### config.mk
export PLATFORM = ihp-sg13g2
export DESIGN_NAME = dsp_config_bank
export DESIGN_NICKNAME = d
export VERILOG_FILES = /design/src/rtl/dsp_config_bank.sv
export SDC_FILE = /design/constraint.sdc
export NUM_CORES = 1
export LEC_CHECK = 0
export ABC_CLOCK_PERIOD_IN_PS = 1180
export BUFFER_PORTS_ARGS = -buffer_cell sg13g2_buf_2
export CAP_MARGIN = 25
export CORE_AREA = 35 35 125 128
export DETAILED_ROUTE_END_ITERATION = 7
export DIE_AREA = 0 0 160 163
export PLACE_DENSITY = 0.9
export SYNTH_ARGS = -nofsm -noshare
export SYNTH_HDL_FRONTEND = slang
export SYNTH_SLANG_ARGS = --single-unit
export TNS_END_PERCENT = 30
### constraint.sdc
create_clock -name clk -period 1.18 [get_ports clk]
set_input_delay 0 -clock clk [delete_from_list [all_inputs] [get_ports clk]]
set_output_delay 0 -clock clk [all_outputs]
set_load 0.01 [all_outputs]
### src/rtl/dsp_config_bank.sv
// rtl/dsp_config_bank.sv - per-channel shadow/active config bank with frame-synchronous commit
module dsp_config_bank #(
    parameter int               NUM_CH      = 4,
    parameter int               CFG_W       = 5,
    parameter logic [CFG_W-1:0] DEFAULT_CFG = '0,
    parameter bit               SYNC_APPLY  = 1'b1,
    localparam int              AW          = (NUM_CH > 1) ? $clog2(NUM_CH) : 1
) (
    input  logic                     clk,
    input  logic                     reset,
    input  logic                     wr_en,
    input  logic [AW-1:0]            wr_addr,
    input  logic [CFG_W-1:0]         wr_data,
    input  logic                     lock,
    input  logic                     commit_req,
    input  logic                     frame_sync,
    input  logic                     rd_en,
    input  logic [AW-1:0]            rd_addr,
    input  logic                     rd_src,
    output logic [CFG_W-1:0]         rd_data,
    output logic                     rd_valid,
    output logic                     wr_err,
    output logic [NUM_CH-1:0]        dirty,
    output logic                     busy,
    output logic                     apply_done,
    output logic [NUM_CH*CFG_W-1:0]  cfg_active
);

    typedef enum logic [1:0] {
        IDLE    = 2'd0,
        PENDING = 2'd1,
        APPLY   = 2'd2
    } state_t;

    state_t           state;
    logic [CFG_W-1:0] shadow [NUM_CH];
    logic [CFG_W-1:0] active [NUM_CH];
    logic             wr_ok;
    logic [CFG_W-1:0] rd_word;

    // Write acceptance and readback mux; out-of-range reads return zero
    always_comb begin
        wr_ok   = wr_en && !lock && (32'(wr_addr) < NUM_CH);
        rd_word = '0;
        if (32'(rd_addr) < NUM_CH) begin
            rd_word = rd_src ? active[rd_addr] : shadow[rd_addr];
        end
    end

    // Commit sequencer: APPLY lasts one cycle and may re-arm straight away on a new commit_req
    always_ff @(posedge clk) begin
        if (reset) begin
            state      <= IDLE;
            apply_done <= 1'b0;
        end else begin
            apply_done <= (state == APPLY);
            case (state)
                IDLE:    if (commit_req) state <= SYNC_APPLY ? PENDING : APPLY;
                PENDING: if (frame_sync) state <= APPLY;
                APPLY:   state <= commit_req ? (SYNC_APPLY ? PENDING : APPLY) : IDLE;
                default: state <= IDLE;
            endcase
        end
    end

    // Shadow/active banks and dirty flags; a write on the apply edge wins over the dirty clear
    always_ff @(posedge clk) begin
        for (int i = 0; i < NUM_CH; i++) begin
            if (reset) begin
                shadow[i] <= DEFAULT_CFG;
                active[i] <= DEFAULT_CFG;
                dirty[i]  <= 1'b0;
            end else begin
                if (state == APPLY) begin
                    active[i] <= shadow[i];
                end
                if (wr_ok && (32'(wr_addr) == i)) begin
                    shadow[i] <= wr_data;
                    dirty[i]  <= 1'b1;
                end else if (state == APPLY) begin
                    dirty[i]  <= 1'b0;
                end
            end
        end
    end

    // Registered readback and write-reject pulse
    always_ff @(posedge clk) begin
        if (reset) begin
            rd_data  <= '0;
            rd_valid <= 1'b0;
            wr_err   <= 1'b0;
        end else begin
            rd_valid <= rd_en;
            wr_err   <= wr_en && !wr_ok;
            if (rd_en) begin
                rd_data <= rd_word;
            end
        end
    end

    // Flatten the active bank, channel 0 in the LSBs
    always_comb begin
        cfg_active = '0;
        for (int i = 0; i < NUM_CH; i++) begin
            cfg_active[i*CFG_W +: CFG_W] = active[i];
        end
    end

    assign busy = (state != IDLE);

endmodule

# Word-level counts from Yosys, hierarchy flattened
# Memories as Yosys holds them, arrays and structs flattened.
# Cells that the tools add are included.
dict set report classes {
  eq_ne 7
  muxes 35
  bitwise_logic 8
  reduce_logical 16
}
# cell n
set ops {}
lappend ops {{$mux W5} 9}
lappend ops {{$mux W1} 23}
lappend ops {{$reduce_bool A2 Y1} 5}
lappend ops {{$or A1 B1 Y1} 8}
lappend ops {{$eq A2 B2 Y1 const B} 3}
lappend ops {{$logic_and A1 B1 Y1} 6}
lappend ops {{$pmux W2 S3} 1}
lappend ops {{$eq A2 B1 Y1 const B} 2}
lappend ops {{$logic_not A2 Y1} 2}
lappend ops {{$mux W2} 2}
lappend ops {{$ne A2 B2 Y1 const B} 2}
lappend ops {{$logic_not A1 Y1} 2}
lappend ops {{$reduce_and A2 Y1} 1}
dict set report totals {
  register_bits 14
  ram_bits 40
  input_bits 17
  out_inout_bits 33
  wordCells 77
  mem_count 2
}
# memory depth word_bits read_ports rd_ports_with_merged_regs wr line_no
set mem_list {}
lappend mem_list {active 4 5 5 0 4 37} ;# logic [CFG_W-1:0] active [NUM_CH];
lappend mem_list {shadow 4 5 5 0 4 36} ;# logic [CFG_W-1:0] shadow [NUM_CH];

# Longest topological paths before layout
# Gate-level depths: netlist (run 1).
dict set report depth {
  ltp_word 7
  ltp_mapped 6
  ltp_nobuf 4
}

# Worst setup path before layout (run 1)
# Ideal clock, no wire load.
dict set report synth_path {
  path_type {register to register}
  from {register state[0]}
  to {register dirty[0]}
  setup_time_ns 0.119
  t_arrival_ns 0.593
  path_slack_ns 0.469
  stages_incl_launch_ff 5
  path_buffers 1
  period_less_slack_ns 0.711
  cell_sequence {dfrbpq_1 > inv_1 > a21oi_2 > buf_2 > a21o_1}
}
dict set report synth_via {
  elab_chain_len 2
}
# item line_no
set synth_rtl {}
lappend synth_rtl {{from (decl)} 35} ;# state_t state;
lappend synth_rtl {{from (signal assigned)} 58} ;# IDLE: if (commit_req) state <= SYNC_APPLY ? PENDING : APPLY;
lappend synth_rtl {{from (signal assigned)} 60} ;# APPLY: state <= commit_req ? (SYNC_APPLY ? PENDING : APPLY) : IDLE;
lappend synth_rtl {{$eq A2 B2 Y1} 80} ;# end else if (state == APPLY) begin
lappend synth_rtl {{$reduce_bool A2 Y1 (no source line)} --}
lappend synth_rtl {{to (signal, indexed assignment)} 72} ;# dirty[i] <= 1'b0;
lappend synth_rtl {{to (signal, indexed assignment)} 79} ;# dirty[i] <= 1'b1;
lappend synth_rtl {{to (signal, indexed assignment)} 81} ;# dirty[i] <= 1'b0;
lappend synth_rtl {{to (decl)} 23} ;# output logic [NUM_CH-1:0] dirty,
# No other way between the ends.
# A chain may end at the register's enable or synchronous reset.

# Worst setup path after layout (run 1)
dict set report layout_path {
  from {register state[1]}
  to {register state[1]}
}
dict set report layout_via {
  elab_chain_len 3
  elab_cells_between_ends 7
  cone_classes {eq/ne (4); mux (1); reduce/logical (2)}
}
# item line_no
set layout_rtl {}
lappend layout_rtl {{$eq A2 B1 Y1 / $logic_not A2 Y1 (equally long branches)} 57} ;# case (state)
lappend layout_rtl {{$ne A2 B2 Y1 (no source line)} --}
lappend layout_rtl {{$reduce_and A2 Y1 (no source line)} --}
# Several ways; a longest one is shown, not always the timed one.

==> flow_metrics.env, run 1 <==
export IMPL_rsz0062_at_grt="false"
export IMPL_area_delta_synth_final_pct=21.5
export IMPL_clockRootBuffer="buf_4"
export IMPL_globalplace_congestion=0.524
export IMPL_htree_num_levels=3
export IMPL_die_area_mm2=0.0261
export IMPL_hold_path_class="primary input to flip-flop"
export IMPL_worst_pin_slew_ns=0.333
export IMPL_totalPowerFinal_mw=3.41
export IMPL_ys_warn_count=1
export IMPL_synth_ff_type="dfrbpq_1"
export IMPL_tap_cells=0
export IMPL_route_detailed_drc=0
export IMPL_vdd_ir_drop_max_v=0.00389
export IMPL_track_usage=0.0458
export IMPL_wl_metal4_um=233
export IMPL_cts_buffers=9
export IMPL_ant_nets=0
export IMPL_yosysTopAreaCellShare=0.578
export IMPL_drv_fanout=0
export IMPL_post_cts_setup_buffers=0
export IMPL_fmax_ghz=1.01
export IMPL_synth_compound_area_frac=0.172
export IMPL_slew_limit_headroom=0.867
export IMPL_clk_latency_ns=0.23
export IMPL_finalSetupTns_ns=0
export IMPL_vias=1965
export IMPL_final_cell_mix="dfrbpq_1 (54), tiehi (54), buf_2 (49)"
export IMPL_grt_pass1_vias=1992
export IMPL_netlist_top_cell_by_area="dfrbpq_1"
export IMPL_antenna_diode_count=0
export IMPL_cp_max_fo=3
export IMPL_cts_buffer_depth=2
export IMPL_clk_pin_slew_worst_paths_ns=0.05
export IMPL_period_share=0.840
export IMPL_start_kind="flip-flop"
export IMPL_cp_required_ns=1.29
export IMPL_die_h_um=163
export IMPL_initial_utilization=0.586
export IMPL_synth_cell_types=24
export IMPL_postCtsHoldBufs=9
export IMPL_dp_hpwl_um=7260
export IMPL_synth_simple_area_share=0.106
export IMPL_gr_total_overflow=0
export IMPL_io_buffers=49
export IMPL_drive_gt1_frac=0.183
export IMPL_die_x_um=160
export IMPL_synth_area_leaders="dfrbpq_1 (58%), o21ai_1 (7.1%), a22oi_1 (7.1%), inv_1 (4.8%), mux4_1 (4.2%)"
export IMPL_wl_um=9000
export IMPL_hold_viol_final=0
export IMPL_antenna_found_initial=0
export IMPL_powerDensity_mw_per_mm2=614
export IMPL_first_pass_iters=4
export IMPL_drt_initial_drc_count=132
export IMPL_synth_seq_area_share=0.578
export IMPL_cap_viol_max_count=0
export IMPL_syn_area_mm2=0.00457
export IMPL_cts_tree="done"
export IMPL_avgSynthCellArea_um2=18.8
export IMPL_wl_metal2_um=4820
export IMPL_muxShareOfSynthArea=0.0417
export IMPL_setup_viol=0
export IMPL_min_period_ns=0.991
export IMPL_grt_pass1_wl_um=13300
export IMPL_cts_resized=0
export IMPL_synth_xor_area_frac=0
export IMPL_viasPerCell=5.35
export IMPL_status="finished clean"
export IMPL_cts_sinks=54
export IMPL_num_rows=23
export IMPL_wl_per_cell_um=24.5
export IMPL_metal3_length_um=3950
export IMPL_synth_comb_area_leader="compound AO/OA/AOI/OAI gates"
export IMPL_synth_seq_cells=54
export IMPL_p_leak_nw=176
export IMPL_critPathKind="flip-flop to flip-flop"
export IMPL_arrival_ns=1.10
export IMPL_final_nets=384
export IMPL_finClkSkew_ns=0.00352
export IMPL_pin_count=50
export IMPL_cp_end_kind="flip-flop"
export IMPL_syn_inst=243
export IMPL_fillers=344
export IMPL_slew_violations=0
export IMPL_core_mm2=0.00780
export IMPL_grt_max_degree=9
[cells in the mapped netlist (4+ instances only)]
library cell and number:
mux4_1 5, o21ai_1 36, a21oi_1 7, dfrbpq_1 54
nand2b_1 20, a22oi_1 30, inv_1 40, buf_8 4
buf_2 4, nand2_1 17
[metal layers]
metal   vias up  GRT usage  part of all wire
Metal3       37     0.0724              0.44
Metal2      861      0.115              0.54
Metal4        0          0             0.026
Metal1     1067          -                 -
Metal5        -          0                 0
[report_power, final]
group | internal [mW] | switching [mW]
combinational | 0.0976 | 0.134
clock | 0.286 | 0.366
sequential | 2.51 | 0.0154
[worst max-delay path: stages, from the launching register on]
cell and delay, ns:
dfrbpq_1 0.20, inv_1 0.08, nand2_1 0.09, nor3_1 0.11
dlygate4sd3_1 0.41
[per-stage QoR]
| stage | area (um^2) | worst slack [ns] | hold slack [ns] | util | cells |
|---|---|---|---|---|---|
| after floorplan | 4960 | 0.469 | 0.0865 | - | 296 |
| after global placement | 5270 | 0.294 | 0.160 | 0.675 | 347 |
| after detailed placement | 5270 | 0.236 | 0.162 | 0.675 | 347 |
| after CTS | 5560 | 0.215 | 0.00630 | 0.712 | 367 |
| after global routing | 5560 | 0.124 | 0.00356 | 0.712 | 367 |
| final | 5560 | 0.189 | 0.0224 | 0.712 | 367 |
[flip-flops by register name, indices dropped and copies added, names as in the netlist]
signal      cells
active         20
dirty           4
rd_data         5
wr_err          1
rd_valid        1
apply_done      1
shadow         20
state           2
[kinds of logic after synthesis]
kind of cell / count (synthesis)
DFF: 54
other: 1
buffers and inverters: 53
AOI/OAI and AO/OA: 78
muxes: 5
and+or+nand+nor: 52
[path summary, 6_finish.rpt]
path	start	end	slack, ns	cells after the start
setup reg to reg	state[1]	state[1]	0.19	4
hold / removal	commit_req	state[0]	0.02	4
setup / recovery	state[1]	state[1]	0.19	4
hold reg to reg	dirty[1]	dirty[1]	0.29	2
[final cells by class]
class | count | area, um^2 | share of cell area
Timing Repair Buffer | 73 | 700 | 0.126
Clock inverter | 2 | 10.9 | 0.00196
Clock buffer | 9 | 131 | 0.0235
Multi-Input combinational cell | 135 | 1460 | 0.263
Tie cell | 54 | 392 | 0.0705
Sequential cell | 54 | 2650 | 0.476
Inverter | 40 | 218 | 0.0392
No activity file was read; power rests on OpenSTA's default activity.
==> run 2, diff against run 1 <==
ABC_CLOCK_PERIOD_IN_PS = 1000   (was 1180)
CORE_AREA = 35 35 128 131   (was 35 35 125 128)
DIE_AREA = 0 0 163 166   (was 0 0 160 163)
PLACE_DENSITY = 0.85   (was 0.9)
clock period = 1 ns   (was 1.18 ns; I/O delays follow)
==> flow_metrics.env, run 2 (synthesized netlist as in run 1, its figures left out) <==
export IMPL_cts_tree="done"
export IMPL_dp_cells=347
export IMPL_cp_slowest_cell="dlygate4sd3_1"
export IMPL_fmax_ghz=1.05
export IMPL_finalSetupTns_ns=0
export IMPL_clk_latency_ns=0.24
export IMPL_arrival_ns=1.05
export IMPL_num_rows=24
export IMPL_final_nets=386
export IMPL_intPower_mw=3.42
export IMPL_dp_slack_ns=0.115
export IMPL_vias=1999
export IMPL_vdd_ir_drop_max_v=0.00495
export IMPL_route_detailed_drc=0
export IMPL_final_cell_mix="dfrbpq_1 (54), tiehi (54), buf_2 (50)"
export IMPL_die_h_um=166
export IMPL_cp_max_fo=6
export IMPL_globalplace_congestion=0.509
export IMPL_grt_max_degree=9
export IMPL_drt_initial_drc_count=105
export IMPL_viasPerCell=5.42
export IMPL_r2r_start="state[0]"
export IMPL_die_x_um=163
export IMPL_design_area_mm2=0.00559
export IMPL_worst_pin_slew_ns=0.319
export IMPL_p_leak_nw=202
export IMPL_hold_viol_final=0
export IMPL_io_buffers=49
export IMPL_min_period_ns=0.957
export IMPL_initial_utilization=0.544
export IMPL_cp_cell_sequence="dlygate4sd3_1 -> buf_2 -> nor2_1 -> nand3_1 -> o21ai_1"
export IMPL_totalPowerFinal_mw=4.05
export IMPL_slew_limit_headroom=0.873
export IMPL_period_share=0.957
export IMPL_track_usage=0.0472
export IMPL_timing_final_ws_setup_ns=0.0432
export IMPL_wl_um=9470
export IMPL_setup_viol=0
export IMPL_cts_resized=0
export IMPL_die_area_mm2=0.0271
export IMPL_wl_per_cell_um=25.7
export IMPL_p_sw_frac=0.155
export IMPL_critPathKind="primary input to flip-flop"
export IMPL_status="finished clean"
export IMPL_clk_pin_slew_worst_paths_ns=0.05
export IMPL_antenna_found_initial=0
export IMPL_drive_gt1_frac=0.184
export IMPL_core_mm2=0.00840
export IMPL_grt_use_metal3=0.0678
export IMPL_p_seq_frac=0.736
export IMPL_busiest_layer="Metal2"
export IMPL_fillers=433
export IMPL_final_core_util=0.665
export IMPL_cap_viol_max_count=0
export IMPL_gr_usage_metal2=0.126
export IMPL_grt_pass1_vias=2051
export IMPL_wl_metal2_um=5480
export IMPL_htree_num_levels=3
export IMPL_slew_violations=0
export IMPL_powerDensity_mw_per_mm2=724
export IMPL_largestRegisters="active x20, shadow x20, rd_data x5"
export IMPL_metal4_usage=0
export IMPL_cp_required_ns=1.10
export IMPL_cts_buffers=9
export IMPL_clockRootBuffer="buf_4"
export IMPL_r2r_slack_ns=0.10
export IMPL_tap_cells=0
export IMPL_p_switching_mw=0.628
export IMPL_finClkSkew_ns=0.00525
export IMPL_cts_buffer_depth=2
export IMPL_pwr_share_comb=0.070
export IMPL_gr_total_overflow=0
export IMPL_metal3_length_um=3860
export IMPL_startpoint="lock"
export IMPL_cp_end_kind="flip-flop"
export IMPL_clkPwrFrac=0.194
export IMPL_pin_count=50
export IMPL_placed_cell_area_mm2=0.00527
export IMPL_hold_path_class="primary input to flip-flop"
export IMPL_rsz0062_at_grt="false"
export IMPL_slowest_delay_ns=0.36
export IMPL_drv_fanout=0
export IMPL_final_cell_count_no_fill=369
export IMPL_area_delta_synth_final_pct=22.3
export IMPL_antenna_diode_count=0
export IMPL_hold_slack_ns=0.0348
export IMPL_min_from="wr_en"
export IMPL_cts_sinks=54
export IMPL_wl_metal4_um=126
export IMPL_first_pass_iters=4
export IMPL_ant_nets=0
export IMPL_dp_hpwl_um=7740
export IMPL_grt_pass1_wl_um=14000
export IMPL_start_kind="primary input"
## run 2: cell types whose count changed in the layout (fill, tap and decap cells not counted), sizes merged
cell	previous run	this run
dlygate4sd3	9	11
## run 2: final cells by class
type	instances	area [um^2]	area share
multi-input combinational	135	1460	0.261
tie	54	392	0.0701
timing repair buffer	75	735	0.131
clock buffer	9	131	0.0234
sequential	54	2650	0.473
clock inverter	2	10.9	0.00195
inverter	40	218	0.0389
## run 2: worst paths after layout
path | cells past startpoint | endpoint
worst max-delay path | 5 | shadow[1][2]
worst min-delay path | 3 | wr_err
worst max register to register | 5 | active[0][4]
worst min register to register | 2 | dirty[1]
## run 2: what timing repair did
action / in CTS / in global routing
endpoints found under the hold margin: 25 / 2
setup buffers: 0 / 0
hold buffers: 9 / 2
setup endpoints to repair: 0 / 0
## run 2: power by group through the flow
stage	Combinational [mW]	Sequential (mW)	Clock, mW
floorplan	0.184	3.02	0
global placement	0.242	3.02	0
detailed placement	0.251	3.02	0
CTS	0.273	2.98	0.806
global route	0.311	2.98	0.880
finish	0.283	2.98	0.785
## run 2: layer usage
metal / vias up / share of wire
Metal5: - / 0
Metal4: 0 / 0.013
Metal3: 30 / 0.41
Metal2: 897 / 0.58
Metal1: 1072 / -
## run 2: critical path: cells and delay by family
family	cells	cell delay, ns
AOI/OAI and AO/OA	1	0.16
buffers and inverters	2	0.47
and+or+nand+nor	2	0.42
==> run 3, diff against run 2 <==
CAP_MARGIN = 0   (was 25)
CORE_AREA = 35 35 126 129   (was 35 35 128 131)
CTS_BUF_LIST = sg13g2_buf_4   (was not set)
DIE_AREA = 0 0 161 164   (was 0 0 163 166)
PLACE_DENSITY = 0.88   (was 0.85)
==> flow_metrics.env, run 3 (synthesized netlist as in run 1, its figures left out) <==
export IMPL_slowest_delay_ns=0.37
export IMPL_totalPowerFinal_mw=4.03
export IMPL_slew_limit_headroom=0.870
export IMPL_dp_hpwl_um=7590
export IMPL_metal3_length_um=3790
export IMPL_cp_cell_sequence="dlygate4sd3_1 -> buf_2 -> nor2_1 -> a21oi_1 -> a22oi_1 -> inv_1"
export IMPL_pin_count=50
export IMPL_clk_pin_slew_worst_paths_ns=0.05
export IMPL_arrival_ns=1.01
export IMPL_critPathKind="primary input to flip-flop"
export IMPL_multi_input_area_mm2=0.00146
export IMPL_cts_sinks=54
export IMPL_tap_cells=0
export IMPL_wl_metal2_um=5000
export IMPL_fillers=390
export IMPL_cp_slowest_cell="dlygate4sd3_1"
export IMPL_worst_pin_slew_ns=0.326
export IMPL_highest_layer="Metal5"
export IMPL_min_period_ns=0.888
export IMPL_drt_initial_drc_count=108
export IMPL_num_rows=24
export IMPL_rsz0062_at_grt="false"
export IMPL_cts_buffer_depth=2
export IMPL_path_buf_inv=3
export IMPL_slew_violations=0
export IMPL_status="finished clean"
export IMPL_ant_nets=0
export IMPL_area_delta_synth_final_pct=21.5
export IMPL_wl_metal4_um=385
export IMPL_regArea_mm2=0.00265
export IMPL_crit_family="buffers and inverters"
export IMPL_die_h_um=164
export IMPL_clk_latency_ns=0.23
export IMPL_initial_utilization=0.556
export IMPL_io_buffers=49
export IMPL_wl_um=9210
export IMPL_grt_pass1_wl_um=13600
export IMPL_finClkSkew_ns=0.00384
export IMPL_cap_viol_max_count=0
export IMPL_r2r_slack_ns=0.11
export IMPL_hold_viol_final=0
export IMPL_first_pass_iters=4
export IMPL_p_leak_nw=200
export IMPL_setup_viol=0
export IMPL_grt_pass1_vias=1998
export IMPL_cp_required_ns=1.12
export IMPL_hold_path_class="primary input to flip-flop"
export IMPL_vias=2033
export IMPL_grt_max_degree=9
export IMPL_final_nets=384
export IMPL_cp_end_kind="flip-flop"
export IMPL_cts_tree="done"
export IMPL_period_share=0.888
export IMPL_viasPerCell=5.54
export IMPL_core_mm2=0.00823
export IMPL_antenna_found_initial=0
export IMPL_cts_buffers=9
export IMPL_clockRootBuffer="buf_4"
export IMPL_die_x_um=161
export IMPL_gr_total_overflow=0
export IMPL_cp_max_fo=5
export IMPL_finalSetupTns_ns=0
export IMPL_largestRegisters="active x20, shadow x20, rd_data x5"
export IMPL_htree_num_levels=3
export IMPL_vdd_ir_drop_max_v=0.00345
export IMPL_final_cell_mix="dfrbpq_1 (54), tiehi (54), buf_2 (50)"
export IMPL_powerDensity_mw_per_mm2=725
export IMPL_track_usage=0.0471
export IMPL_start_kind="primary input"
export IMPL_antenna_diode_count=0
export IMPL_globalplace_congestion=0.489
export IMPL_drive_gt1_frac=0.188
export IMPL_die_area_mm2=0.0264
export IMPL_drv_fanout=0
export IMPL_fmax_ghz=1.13
export IMPL_wl_per_cell_um=25.1
export IMPL_route_detailed_drc=0
run 3: through the flow:
stage / worst slack (ns) / area (um^2) / util / std cells / hold slack [ns]
after floorplan: 0.289 / 4960 / - / 296 / 0.0865
after global placement: 0.138 / 5270 / 0.640 / 347 / 0.160
after detailed placement: 0.104 / 5270 / 0.640 / 347 / 0.168
after CTS: 0.0156 / 5540 / 0.673 / 366 / 0.00979
after global routing: 0.0201 / 5560 / 0.675 / 367 / 0.0176
final: 0.112 / 5560 / 0.675 / 367 / 0.0225
run 3: metal layers:
metal   GRT usage  up-vias
Metal5          0        -
Metal3     0.0680       64
Metal1          -     1064
Metal4    0.00153        2
Metal2      0.126      903
run 3: layout make-up:
| class | count | share of cell area |
|---|---|---|
| Sequential cell | 54 | 0.476 |
| Multi-Input combinational cell | 135 | 0.263 |
| Timing Repair Buffer | 73 | 0.126 |
| Tie cell | 54 | 0.0705 |
| Inverter | 40 | 0.0392 |
| Clock buffer | 9 | 0.0235 |
| Clock inverter | 2 | 0.00196 |
run 3: worst paths after layout:
kind / to / startpoint / depth (start not counted)
setup / recovery: shadow[0][2] / lock / 6
hold / removal: state[0] / commit_req / 4
setup reg to reg: active[2][4] / state[1] / 5
hold reg to reg: dirty[3] / dirty[3] / 2
run 3: timing repair:
| item | in CTS | in global routing |
|---|---|---|
| gates resized for setup | 0 | 1 |
| setup endpoints to repair | 0 | 6 |
| hold buffers | 8 | 0 |
| setup buffers | 0 | 1 |
| hold endpoints to repair | 25 | 0 |
run 3: worst reg2reg max path: stages (launching register included):
cell	delay [ns]
dfrbpq_1	0.21
inv_1	0.07
nor3_2	0.15
buf_1	0.21
a22oi_1	0.11
inv_1	0.04
run 3: where the power goes:
group	total, mW	switching (mW)	internal, mW
Clock	0.775	0.437	0.338
Combinational	0.274	0.159	0.115
Sequential	2.98	0.0183	2.96
Total	4.03	0.614	3.42
